$ cat config.mk
export PLATFORM = asap7
export DESIGN_NAME = uart_rx_ctrl
export DESIGN_NICKNAME = d
export VERILOG_FILES = /design/src/rtl/uart_rx_pkg.sv /design/src/rtl/uart_edge_bit_counter.sv /design/src/rtl/uart_rx_ctrl.sv
export SDC_FILE = /design/constraint.sdc
export NUM_CORES = 1
export LEC_CHECK = 0
export BUFFER_PORTS_ARGS = -buffer_cell BUFx2_ASAP7_75t_R
export CAP_MARGIN = 20
export CORE_ASPECT_RATIO = 1.2
export CORE_MARGIN = 1
export CORE_UTILIZATION = 24
export CORNER = WC
export CTS_BUF_LIST = BUFx16f_ASAP7_75t_R
export DETAILED_ROUTE_END_ITERATION = 16
export GPL_TIMING_DRIVEN = 0
export HOLD_SLACK_MARGIN = 2.0
export PLACE_DENSITY_LB_ADDON = 0.2
export SKIP_LAST_GASP = 1
export SYNTH_ARGS = -nofsm -noshare
export SYNTH_HDL_FRONTEND = slang
export SYNTH_SLANG_ARGS = --single-unit
$ cat constraint.sdc
# times in ps, capacitances in fF
create_clock -name clk -period 1010 [get_ports clk]
set_clock_uncertainty 5 [all_clocks]
set_input_delay 0 -clock clk [delete_from_list [all_inputs] [get_ports clk]]
set_output_delay 0 -clock clk [all_outputs]
set_load 2 [all_outputs]
$ cat src/rtl/uart_rx_pkg.sv
// Shared types and defaults for the UART receive sequencer.
// Check point helper: the oversampled bit is stable two edges past mid-bit.
package uart_rx_pkg;

   localparam int DATA_WIDTH_DEF = 8;
   localparam int PRESCALE_W_DEF = 6;

   typedef enum logic [2:0] {
      IDLE   = 3'd0,
      START  = 3'd1,
      DATA   = 3'd2,
      PARITY = 3'd3,
      STOP   = 3'd4
   } rx_state_e;

   function automatic int unsigned check_edge(input int unsigned pre);
      return pre / 2 + 2;
   endfunction

endpackage

$ cat src/rtl/uart_edge_bit_counter.sv
// Oversample edge counter and payload bit counter for the UART receiver.
// Edge count wraps at pre_q-1 (bit end); restart loads edge 1 for a start edge seen this cycle.
module uart_edge_bit_counter
   import uart_rx_pkg::*;
#(
   parameter int PRESCALE_W = PRESCALE_W_DEF,
   parameter int BIT_W      = 4
) (
   input  logic                  clk,
   input  logic                  rst,
   input  logic                  cnt_en,
   input  logic                  cnt_restart,
   input  logic                  bit_cnt_en,
   input  logic                  bit_cnt_clr,
   input  logic [PRESCALE_W-1:0] pre_q,
   output logic [PRESCALE_W-1:0] edge_cnt,
   output logic [BIT_W-1:0]      bit_cnt,
   output logic                  bit_end
);

   logic [PRESCALE_W-1:0] edge_cnt_q, edge_cnt_d;
   logic [BIT_W-1:0]      bit_cnt_q, bit_cnt_d;

   always_comb begin
      bit_end    = cnt_en && (edge_cnt_q == (pre_q - PRESCALE_W'(1)));
      edge_cnt_d = '0;
      bit_cnt_d  = bit_cnt_q;

      // The cycle that sees the start edge is edge 0, so the next one is edge 1.
      if (cnt_restart) begin
         edge_cnt_d = PRESCALE_W'(1);
      end else if (cnt_en) begin
         edge_cnt_d = bit_end ? '0 : edge_cnt_q + PRESCALE_W'(1);
      end

      if (bit_cnt_clr) begin
         bit_cnt_d = '0;
      end else if (bit_cnt_en && bit_end) begin
         bit_cnt_d = bit_cnt_q + BIT_W'(1);
      end
   end

   always_ff @(posedge clk) begin
      if (rst) begin
         edge_cnt_q <= '0;
         bit_cnt_q  <= '0;
      end else begin
         edge_cnt_q <= edge_cnt_d;
         bit_cnt_q  <= bit_cnt_d;
      end
   end

   assign edge_cnt = edge_cnt_q;
   assign bit_cnt  = bit_cnt_q;

endmodule

$ cat src/rtl/uart_rx_ctrl.sv
// UART receive sequencer: start detect, per-bit checker enables, frame verdict.
// Enables land on the check edge of each bit; data_valid/frame_err one cycle after stop bit end.
module uart_rx_ctrl
   import uart_rx_pkg::*;
#(
   parameter int DATA_WIDTH = DATA_WIDTH_DEF,
   parameter int PRESCALE_W = PRESCALE_W_DEF
) (
   input  logic                  clk,
   input  logic                  rst,
   input  logic                  rx_in,
   input  logic                  par_en,
   input  logic [PRESCALE_W-1:0] prescale,
   input  logic                  start_error,
   input  logic                  parity_error,
   input  logic                  stop_error,
   output logic [PRESCALE_W-1:0] edge_cnt,
   output logic                  dat_samp_en,
   output logic                  start_check_en,
   output logic                  deser_en,
   output logic                  parity_check_en,
   output logic                  stop_check_en,
   output logic                  data_valid,
   output logic                  frame_err,
   output logic                  busy
);

   localparam int BIT_W = $clog2(DATA_WIDTH) + 1;

   rx_state_e             state_q, state_d;
   logic [PRESCALE_W-1:0] pre_q, pre_d;
   logic                  par_q, par_d;
   logic                  perr_q, perr_d;

   logic dat_samp_en_q, dat_samp_en_d;
   logic start_check_en_q, start_check_en_d;
   logic deser_en_q, deser_en_d;
   logic parity_check_en_q, parity_check_en_d;
   logic stop_check_en_q, stop_check_en_d;
   logic data_valid_q, data_valid_d;
   logic frame_err_q, frame_err_d;

   logic                  cnt_restart;
   logic                  bit_cnt_clr;
   logic                  bit_end;
   logic                  bad;
   logic [BIT_W-1:0]      bit_cnt;
   logic [PRESCALE_W-1:0] pre_chk;
   logic                  at_pre_chk;

   // Enables are registered, so they are decided one edge before the check point.
   assign pre_chk    = PRESCALE_W'(check_edge(32'(pre_q)) - 32'd1);
   assign at_pre_chk = (edge_cnt == pre_chk);

   uart_edge_bit_counter #(
      .PRESCALE_W (PRESCALE_W),
      .BIT_W      (BIT_W)
   ) u_cnt (
      .clk         (clk),
      .rst         (rst),
      .cnt_en      (state_q != IDLE),
      .cnt_restart (cnt_restart),
      .bit_cnt_en  (state_q == DATA),
      .bit_cnt_clr (bit_cnt_clr),
      .pre_q       (pre_q),
      .edge_cnt    (edge_cnt),
      .bit_cnt     (bit_cnt),
      .bit_end     (bit_end)
   );

   always_comb begin
      state_d           = state_q;
      pre_d             = pre_q;
      par_d             = par_q;
      perr_d            = perr_q;
      cnt_restart       = 1'b0;
      bit_cnt_clr       = (state_q == START);
      bad               = 1'b0;
      start_check_en_d  = 1'b0;
      deser_en_d        = 1'b0;
      parity_check_en_d = 1'b0;
      stop_check_en_d   = 1'b0;
      data_valid_d      = 1'b0;
      frame_err_d       = 1'b0;

      case (state_q)
         IDLE: begin
            if (!rx_in) begin
               state_d     = START;
               pre_d       = prescale;
               par_d       = par_en;
               perr_d      = 1'b0;
               cnt_restart = 1'b1;
            end
         end
         START: begin
            start_check_en_d = at_pre_chk;
            if (bit_end) begin
               if (start_error) begin
                  state_d     = IDLE;
                  frame_err_d = 1'b1;
               end else begin
                  state_d = DATA;
               end
            end
         end
         DATA: begin
            deser_en_d = at_pre_chk;
            if (bit_end && (bit_cnt == BIT_W'(DATA_WIDTH - 1))) begin
               state_d = par_q ? PARITY : STOP;
            end
         end
         PARITY: begin
            parity_check_en_d = at_pre_chk;
            if (bit_end) begin
               perr_d  = parity_error;
               state_d = STOP;
            end
         end
         STOP: begin
            stop_check_en_d = at_pre_chk;
            if (bit_end) begin
               bad          = stop_error | perr_q;
               data_valid_d = !bad;
               frame_err_d  = bad;
               // A low line on the stop bit end is already the next start edge.
               if (!rx_in) begin
                  state_d     = START;
                  perr_d      = 1'b0;
                  cnt_restart = 1'b1;
               end else begin
                  state_d = IDLE;
               end
            end
         end
         default: state_d = IDLE;
      endcase

      dat_samp_en_d = (state_d != IDLE);
   end

   always_ff @(posedge clk) begin
      if (rst) begin
         state_q           <= IDLE;
         pre_q             <= '0;
         par_q             <= 1'b0;
         perr_q            <= 1'b0;
         dat_samp_en_q     <= 1'b0;
         start_check_en_q  <= 1'b0;
         deser_en_q        <= 1'b0;
         parity_check_en_q <= 1'b0;
         stop_check_en_q   <= 1'b0;
         data_valid_q      <= 1'b0;
         frame_err_q       <= 1'b0;
      end else begin
         state_q           <= state_d;
         pre_q             <= pre_d;
         par_q             <= par_d;
         perr_q            <= perr_d;
         dat_samp_en_q     <= dat_samp_en_d;
         start_check_en_q  <= start_check_en_d;
         deser_en_q        <= deser_en_d;
         parity_check_en_q <= parity_check_en_d;
         stop_check_en_q   <= stop_check_en_d;
         data_valid_q      <= data_valid_d;
         frame_err_q       <= frame_err_d;
      end
   end

   assign dat_samp_en     = dat_samp_en_q;
   assign start_check_en  = start_check_en_q;
   assign deser_en        = deser_en_q;
   assign parity_check_en = parity_check_en_q;
   assign stop_check_en   = stop_check_en_q;
   assign data_valid      = data_valid_q;
   assign frame_err       = frame_err_q;
   assign busy            = (state_q != IDLE);

endmodule

==> impl_metrics.csv, run 1 <==
group,metric,value,unit
outcome,outcome,"finished clean",
grt,top_usage_layer,"M2",
cts,cts_buffers,3,
floorplan,initial_core_util,24.4,%
critical_path,crit_required,1041,ps
synth,synthTopCellsByArea,"DFFHQNx1 (34%), AND3x1 (5.9%), NAND2x1 (5.9%), INVx1 (5.5%), OA211x2 (4.9%)",
critical_path,cp_common_cell,"OR5x1",
grt,grt_overflow,0,
synth,yosys.area.top_type,"DFFHQNx1",
grt,grt_pass1_wl,745,um
synth,synthArstFlopShare,0,%
floorplan,die_w,11.1,um
sta,finalWorstSetupSlack,463,ps
detailed_routing,antenna_left,0,
critical_path,slowest_stage,"DFFHQNx1",
detailed_routing,wl_per_cell,1.46,um
placement,port_buffers,26,
detailed_routing,firstDrtPassIters,3,
synth,synthCells,199,
floorplan,core.rowCount,40,
floorplan,die_y,12.9,um
cells_and_area,fin_cells,312,
placement,pre_cts_slack,465,ps
cts,cts_max_level,1,
synth,netlist_top_cells_count,"INVx1 (30), DFFHQNx1 (28), AND3x1 (16), NAND2x1 (16), BUFx2 (14)",
placement,gp_congestion,0.501,
detailed_routing,wl,457,um
cts,cts_resized,0,
synth,avgSynthCellArea,0.120,sq um
critical_path,crit_fanout,10,
critical_path,max_stage_delay,113,ps
critical_path,cp-start-kind,"flip-flop",
critical_path,crit_chain,"XNOR2x1, OR5x1, OA211x2, AO211x2, BUFx6f, OR5x1, BUFx2, INVx2",
placement,place_hpwl,362,um
sta,worst_pin_slew,99.1,ps
sta,relSlewSlack,69.0,%
sta,grt_setup_unrepaired,"no",
sta,final.period_utilization,54.2,%
cells_and_area,nets,246,
synth,yosys_warnings,1,
cts,tritoncts,"done",
grt,use_m2,8.72,%
cts,clk_transition_reported_paths,18,ps
cells_and_area,diodes,0,
sta,fin_setup_tns,0,ps
floorplan,dieArea,144,sq um
synth,mappedNetlistNets,212,
cts,cts_setup_buffers,0,
placement,dpl.cell_count,305,
cts,cts_hold_buf,3,
detailed_routing,drc,0,
power_and_ir_drop,power_density,2640,mW/mm^2
synth,synth_area,23.9,sq um
cts,clock_sinks,28,
power_and_ir_drop,vdd_drop_max,956,uV
critical_path,cp-end-kind,"flip-flop",
grt,grt_util_m4,1.09,%
sta,layout_min_cycle_time,547,ps
floorplan,core,98.0,sq um
sta,drv_slew,0,
grt,track_usage,4.14,%
floorplan,num_io_pins,27,
critical_path,crit_type,"reg2reg",
detailed_routing,via_count,1639,
synth,synth_cell_types,31,
sta,setup_violations,0,
detailed_routing,via_per_inst,5.25,
cts,cts_buffer_depth,2,
synth,synth-seq-cells,28,
synth,synth_top_area_share,34.1,%
grt,grt_max_degree,17,
cells_and_area,area_growth,22.9,%
synth,ys_seq_area_share,34.1,%
critical_path,worstPathArrival,578,ps
detailed_routing,first_iter_violations,46,
power_and_ir_drop,cellLeakagePower,369,nW
sta,fmax,1830,MHz
cts,cts_root_buf,"BUFx16f",
sta,hold_viol,0,
job,cap_viol_max_count,0,
grt,grt_pass1_vias,1645,
cells_and_area,drive_above_1_share,40.5,%
synth,synth-main-ff-cell,"DFFHQNx1",
cts,clock_latency,53,ps
synth,yosysMostFrequentCell,"INVx1",
worst_hold_path,hp-class,"in2reg",
grt,m3_usage,8.29,%
report_power, final:
part / internal (W) / switching, W
clock: 0.0000164 / 0.00000958
sequential: 0.0000286 / 0.00000154
combinational: 0.0000112 / 0.00000982
cell usage in the layout, fill, tap and decap left out, drive strengths merged, types with 2 or more instances in the layout:
cell type / count
OR5: 3
NOR2: 10
INV: 33
OA211: 10
AO32: 2
BUF: 50
OR3: 13
AND4: 2
DFFHQN: 28
AO21: 7
AND2: 12
NAND2: 16
OR4: 3
XNOR2: 9
XOR2: 5
AND3: 16
OA21: 3
AOI21: 3
sequential cells by signal (all words and copies together) (netlist names):
| signal | count |
|---|---|
| deser_en | 1 |
| frame_err | 1 |
| start_check_en | 1 |
| dat_samp_en | 1 |
| perr_q | 1 |
| u_cnt.edge_cnt | 6 |
| u_cnt.bit_cnt | 4 |
| parity_check_en | 1 |
| stop_check_en | 1 |
| pre_q | 6 |
| data_valid | 1 |
| par_q | 1 |
| state_q | 3 |
cell type report:
class	count	area (sq um)
Clock buffer	3	0.962
Sequential cell	28	8.16
Buffer	18	1.49
Clock inverter	1	0.0729
Tap cell	80	2.33
Timing Repair Buffer	29	2.11
Fill cell	504	68.6
Inverter	32	1.43
Multi-Input combinational cell	121	12.8
metal layers:
layer	wire [um]	up-vias	part of all wire, %
M6	0	0	0
M7	0	-	0
M5	23	0	5.0
M2	194	857	42
M3	219	52	48
M4	19	22	4.2
M1	-	708	-
worst max-delay path: cells and delay by family, from the launching register on:
family | cells | cell delay [ps]
xor+xnor | 1 | 56
compound gates | 2 | 118
simple gates | 2 | 148
buf+inv | 3 | 88
flops | 1 | 113
final timing paths:
| path | end | slack, ps | cells after the start | start |
|---|---|---|---|---|
| max | data_valid$_SDFF_PP0_ | 463 | 8 | u_cnt.edge_cnt[3]$_SDFF_PP0_ |
| min | frame_err$_SDFF_PP0_ | 7 | 4 | start_error |
| max reg2reg | data_valid$_SDFF_PP0_ | 463 | 8 | u_cnt.edge_cnt[3]$_SDFF_PP0_ |
| min reg2reg | u_cnt.bit_cnt[1]$_SDFFE_PP0P_ | 99 | 2 | u_cnt.bit_cnt[1]$_SDFFE_PP0P_ |
logic make-up (layout without fill, tap and decap cells):
logic type	count (synthesis)	in the layout	synth area share [%]
flip-flops	28	28	34.1
AO/OA/AOI/OAI	29	29	14.3
buffers and inverters	50	83	12.2
AND/OR/NAND/NOR	78	78	29.9
XOR/XNOR	14	14	9.51
stage by stage:
step / area, sq um / total power [W] / hold WS (ps) / util [%]
floorplan: 23.9 / 0.0000487 / 13.3 / -
global placement: 28.2 / 0.0000523 / 41.8 / 28.7
detailed placement: 28.2 / 0.0000523 / 41.2 / 28.7
CTS: 29.4 / 0.0000784 / 6.24 / 30.0
global route: 29.4 / 0.0000800 / 11.7 / 30.0
finish: 29.4 / 0.0000776 / 6.76 / 30.0
Note: power is estimated with default switching activity, not from simulation.
==> run 2, diff against run 1 <==
==> constraint.sdc (replaced) <==
# times in ps, capacitances in fF
create_clock -name clk -period 460 [get_ports clk]
set_clock_uncertainty 5 [all_clocks]
set_input_delay 0 -clock clk [delete_from_list [all_inputs] [get_ports clk]]
set_output_delay 0 -clock clk [all_outputs]
set_load 2 [all_outputs]
==> impl_metrics.csv, run 2 (synthesized netlist as in run 1, its figures left out) <==
group,metric,value,unit
outcome,outcome,"finished with violations",
outcome,violations,"setup timing",
grt,grt_max_degree,15,
floorplan,die_y,12.9,um
cells_and_area,mostFrequentLayoutCells,"BUFx2 (51), INVx1 (30), DFFHQNx1 (28)",
critical_path,crit_required,491,ps
cells_and_area,drive_above_1_share,44.7,%
sta,fmax,2050,MHz
worst_hold_path,hp-class,"in2reg",
sta,holdWs,8.66,ps
cts,clk_transition_reported_paths,17,ps
detailed_routing,first_iter_violations,16,
sta,hold_viol,0,
detailed_routing,firstDrtPassIters,2,
power_and_ir_drop,vdd_drop_max,1970,uV
grt,grt_overflow,0,
cts,clock_latency,51,ps
cts,cts_max_level,1,
job,cap_viol_max_count,0,
detailed_routing,m2Wirelength,193,um
detailed_routing,wl,481,um
detailed_routing,m4_wirelength,19,um
sta,finalWorstSetupSlack,-27.6,ps
power_and_ir_drop,cellLeakagePower,406,nW
critical_path,crit_chain,"XNOR2x1, OR5x1, OA211x2, AO211x2, OR4x1, XOR2x2, AND2x4",
critical_path,crit_fanout,6,
sta,layout_min_cycle_time,488,ps
detailed_routing,via_per_inst,5.27,
cts,cts_buffer_depth,2,
sta,final.period_utilization,106,%
power_and_ir_drop,power_density,5550,mW/mm^2
detailed_routing,drc,0,
cts,tritoncts,"done",
cells_and_area,area_growth,29.9,%
critical_path,crit_family,"simple AND/OR/NAND/NOR gates",
cts,clock_sinks,28,
floorplan,core,98.0,sq um
detailed_routing,m3_length,252,um
cts,cts_buffers,3,
detailed_routing,wl_per_cell,1.48,um
placement,place_hpwl,364,um
sta,drv_slew,0,
critical_path,worstPathArrival,519,ps
sta,worst_pin_slew,94.6,ps
critical_path,max_stage_delay,95,ps
sta,setup_violations,14,
cells_and_area,multiInputGateArea,13.2,sq um
critical_path,cp_num_buf_inv,0,
floorplan,initial_core_util,24.4,%
floorplan,num_io_pins,27,
floorplan,die_w,11.1,um
sta,relSlewSlack,70.4,%
cells_and_area,n_fill_cell,507,
grt,track_usage,4.27,%
cells_and_area,diodes,0,
cells_and_area,seqCellArea,8.16,sq um
floorplan,core.rowCount,40,
cts,cts_root_buf,"BUFx16f",
cells_and_area,nets,261,
critical_path,cp-end-kind,"flip-flop",
grt,grt_pass1_vias,1729,
detailed_routing,antenna_left,0,
floorplan,dieArea,144,sq um
cells_and_area,finalCoreUtilization,31.7,%
critical_path,cp-start-kind,"flip-flop",
sta,grt_setup_unrepaired,"yes",
placement,port_buffers,26,
critical_path,slowest_stage,"DFFHQNx1",
cells_and_area,layout_commonest_cell,"BUFx2",
placement,gp_congestion,0.527,
critical_path,crit_type,"reg2reg",
grt,grt_pass1_wl,792,um
detailed_routing,via_count,1717,
run 2: cell count changes in the layout (fill, tap and decap cells not counted), moves of 2 or more:
cell and change:
AND2x2 -2, AND2x4 +2, BUFx2 +8, BUFx3 +3
BUFx6f +4
run 2: final cells by class:
class	count	area share, %
Multi-Input combinational cell	121	42.3
Tap cell	80	7.51
Timing Repair Buffer	45	11.5
Inverter	32	4.60
Clock buffer	3	3.10
Sequential cell	28	26.3
Buffer	17	4.74
run 2: metal layers:
layer	vias to the layer above	track usage [%]	part of all wire [%]
M7	-	0	0
M6	0	0	0
M5	0	1.43	3.3
M4	20	1.01	4.0
M3	50	9.34	52
M2	911	8.84	40
M1	736	-	-
run 2: worst register-to-register path, stage by stage (launching register included):
cell and delay [ps]:
DFFHQNx1 95, XNOR2x1 44, OR5x1 69, OA211x2 57, AO211x2 53, OR4x1 70
XOR2x2 55, AND2x4 26
run 2: final timing paths:
kind                                 start                       endpoint  slack (ps)  cells after the start
max                  pre_q[3]$_SDFFE_PP0P_  u_cnt.bit_cnt[2]$_SDFFE_PP0P_         -28                      7
min                            start_error           frame_err$_SDFF_PP0_           9                      4
max reg2reg          pre_q[3]$_SDFFE_PP0P_  u_cnt.bit_cnt[2]$_SDFFE_PP0P_         -28                      7
min reg2reg  u_cnt.bit_cnt[1]$_SDFFE_PP0P_  u_cnt.bit_cnt[1]$_SDFFE_PP0P_          98                      2
run 2: per-stage QoR:
step	instances	setup WS (ps)	setup TNS, ps	cell area [sq um]	total power [W]
after floorplan	199	-56.6	-289	23.9	0.000107
after global placement	305	-83.3	-737	28.2	0.000115
after detailed placement	305	-83.6	-726	28.2	0.000115
after CTS	324	-33.1	-328	30.6	0.000173
after global routing	326	-42.9	-448	31.1	0.000178
final	326	-27.6	-176	31.1	0.000172
run 2: timing repair:
action / CTS / global route
pin swaps: 7 / 11
endpoints found under the setup margin: 15 / 20
hold endpoints to repair: 2 / 0
hold buffers: 2 / 0
gates resized for setup: 7 / 5
setup buffers: 15 / 2
run 2: where the power goes:
part / switching (W) / leakage, nW / internal [W] / total, W
clock network: 0.0000190 / 21.2 / 0.0000354 / 0.0000544
registers: 0.00000313 / 73.6 / 0.0000629 / 0.0000662
logic: 0.0000232 / 311 / 0.0000284 / 0.0000519
total: 0.0000453 / 406 / 0.000127 / 0.000172
==> run 3, diff against run 2 <==
--- a/config.mk
+++ b/config.mk
@@ -5,7 +5,6 @@
 export SDC_FILE = /design/constraint.sdc
 export NUM_CORES = 1
 export LEC_CHECK = 0
-export BUFFER_PORTS_ARGS = -buffer_cell BUFx2_ASAP7_75t_R
 export CAP_MARGIN = 20
 export CORE_ASPECT_RATIO = 1.2
 export CORE_MARGIN = 1
@@ -13,6 +12,7 @@
 export CORNER = WC
 export CTS_BUF_LIST = BUFx16f_ASAP7_75t_R
 export DETAILED_ROUTE_END_ITERATION = 16
+export DONT_BUFFER_PORTS = 1
 export GPL_TIMING_DRIVEN = 0
 export HOLD_SLACK_MARGIN = 2.0
 export PLACE_DENSITY_LB_ADDON = 0.2
==> impl_metrics.csv, run 3 (synthesized netlist as in run 1, its figures left out) <==
group,metric,value,unit
cts,cts_buffers,3,
detailed_routing,m4_wirelength,28,um
power_and_ir_drop,cellLeakagePower,373,nW
cells_and_area,drive_above_1_share,41.9,%
floorplan,num_io_pins,27,
cts,tritoncts,"done",
detailed_routing,via_per_inst,5.31,
cells_and_area,mostFrequentLayoutCells,"BUFx2 (40), INVx1 (30), DFFHQNx1 (28)",
sta,grt_setup_unrepaired,"yes",
grt,grt_pass1_wl,774,um
detailed_routing,wl_per_cell,1.55,um
floorplan,die_y,12.9,um
grt,use_m2,8.82,%
cts,cts_root_buf,"BUFx16f",
cells_and_area,n_fill_cell,478,
sta,drv_slew,0,
power_and_ir_drop,p_clk_share,32.2,%
grt,grt_util_m4,1.34,%
cts,cts_max_level,1,
cells_and_area,diodes,0,
detailed_routing,m3_length,245,um
power_and_ir_drop,switchingPower,0.0000461,W
grt,grt_max_degree,16,
power_and_ir_drop,internal_power,0.000127,W
cts,clock_latency,52,ps
grt,m3_usage,9.02,%
worst_hold_path,min_path_cells,4,
detailed_routing,first_iter_violations,52,
grt,track_usage,4.28,%
sta,finalWorstSetupSlack,-33.6,ps
placement,gp_congestion,0.517,
job,cap_viol_max_count,0,
detailed_routing,drc,0,
floorplan,core,98.0,sq um
detailed_routing,firstDrtPassIters,3,
cts,cts_buffer_depth,2,
sta,worst_pin_slew,96.3,ps
outcome,outcome,"finished with violations",
detailed_routing,antenna_left,0,
power_and_ir_drop,switching_share,26.6,%
cells_and_area,nets,248,
worst_hold_path,hp-class,"in2reg",
placement,port_buffers,0,
detailed_routing,wl,488,um
power_and_ir_drop,comb_power_share,29.6,%
cells_and_area,layout_commonest_cell,"BUFx2",
grt,top_usage_layer,"M3",
cells_and_area,area_growth,26.0,%
floorplan,dieArea,144,sq um
placement,place_hpwl,367,um
critical_path,crit_required,491,ps
placement,pre_cts_slack,-82.7,ps
cts,clock_sinks,28,
sta,fmax,2030,MHz
grt,grt_overflow,0,
sta,final.period_utilization,107,%
outcome,violations,"setup timing",
floorplan,core.rowCount,40,
floorplan,die_w,11.1,um
critical_path,cp-start-kind,"flip-flop",
sta,relSlewSlack,69.9,%
critical_path,worstPathArrival,525,ps
placement,placed_area,26.3,sq um
sta,setup_violations,14,
sta,hold_viol,0,
floorplan,initial_core_util,24.4,%
power_and_ir_drop,vdd_drop_max,1860,uV
critical_path,crit_type,"reg2reg",
cts,clk_transition_reported_paths,18,ps
detailed_routing,m2Wirelength,192,um
critical_path,crit_fanout,6,
cells_and_area,stdcell_area,30.2,sq um
sta,fin_setup_tns,-191,ps
critical_path,cp-end-kind,"flip-flop",
grt,grt_pass1_vias,1684,
sta,holdWs,5.10,ps
critical_path,r2r_cells,7,
sta,layout_min_cycle_time,494,ps
power_and_ir_drop,power_density,5750,mW/mm^2
power_and_ir_drop,seqPwrFrac,38.2,%
detailed_routing,via_count,1668,
[run 3: cell count changes in the layout (fill, tap and decap cells not counted)]
cell | before | now
BUFx2 | 51 | 40
BUFx3 | 5 | 3
INVx2 | 2 | 3
[run 3: through the flow]
stage / total power, W / utilization, % / instances
floorplan: 0.000107 / - / 199
detailed placement: 0.000111 / 26.8 / 279
global route: 0.000180 / 30.8 / 314
finish: 0.000173 / 30.8 / 314
global placement: 0.000111 / 26.8 / 279
CTS: 0.000173 / 30.1 / 310
[run 3: power groups by stage]
stage / Combinational [W] / Sequential [W] / Clock (W)
after floorplan: 0.0000394 / 0.0000674 / 0
after global placement: 0.0000434 / 0.0000681 / 0
after detailed placement: 0.0000433 / 0.0000681 / 0
after CTS: 0.0000492 / 0.0000662 / 0.0000575
after global routing: 0.0000542 / 0.0000665 / 0.0000591
final: 0.0000514 / 0.0000662 / 0.0000558
[run 3: repair_timing]
item | CTS | global route
hold buffers | 14 | 0
pin swaps | 9 | 8
setup endpoints to repair | 15 | 19
hold endpoints to repair | 16 | 0
resized for setup | 3 | 7
setup buffers | 14 | 5
[run 3: final cells by class]
type	instances	area, sq um	area share [%]
Buffer	16	1.33	4.40
Timing Repair Buffer	33	2.73	9.04
Inverter	32	1.43	4.74
Sequential cell	28	8.16	27.1
Clock buffer	3	0.962	3.19
Multi-Input combinational cell	121	13.2	43.6
Clock inverter	1	0.0583	0.193
Tap cell	80	2.33	7.74
[run 3: routing by layer]
metal,up-vias,share of wire (%)
M1,710,-
M2,881,39
M3,58,50
M4,19,5.7
M5,0,4.3
M6,0,0
M7,-,0
[run 3: final timing paths]
kind / to / start / slack, ps
worst max-delay path: u_cnt.bit_cnt[2]$_SDFFE_PP0P_ / pre_q[3]$_SDFFE_PP0P_ / -34
worst min-delay path: frame_err$_SDFF_PP0_ / start_error / 5
worst max register to register: u_cnt.bit_cnt[2]$_SDFFE_PP0P_ / pre_q[3]$_SDFFE_PP0P_ / -34
worst min register to register: u_cnt.bit_cnt[1]$_SDFFE_PP0P_ / u_cnt.bit_cnt[1]$_SDFFE_PP0P_ / 99
[run 3: critical path: stages (launching register included)]
cell      delay [ps]
DFFHQNx1          99
XNOR2x1           44
OR5x1             69
OA211x2           57
AO211x2           53
OR4x1             68
XOR2x2            54
AND2x4            26
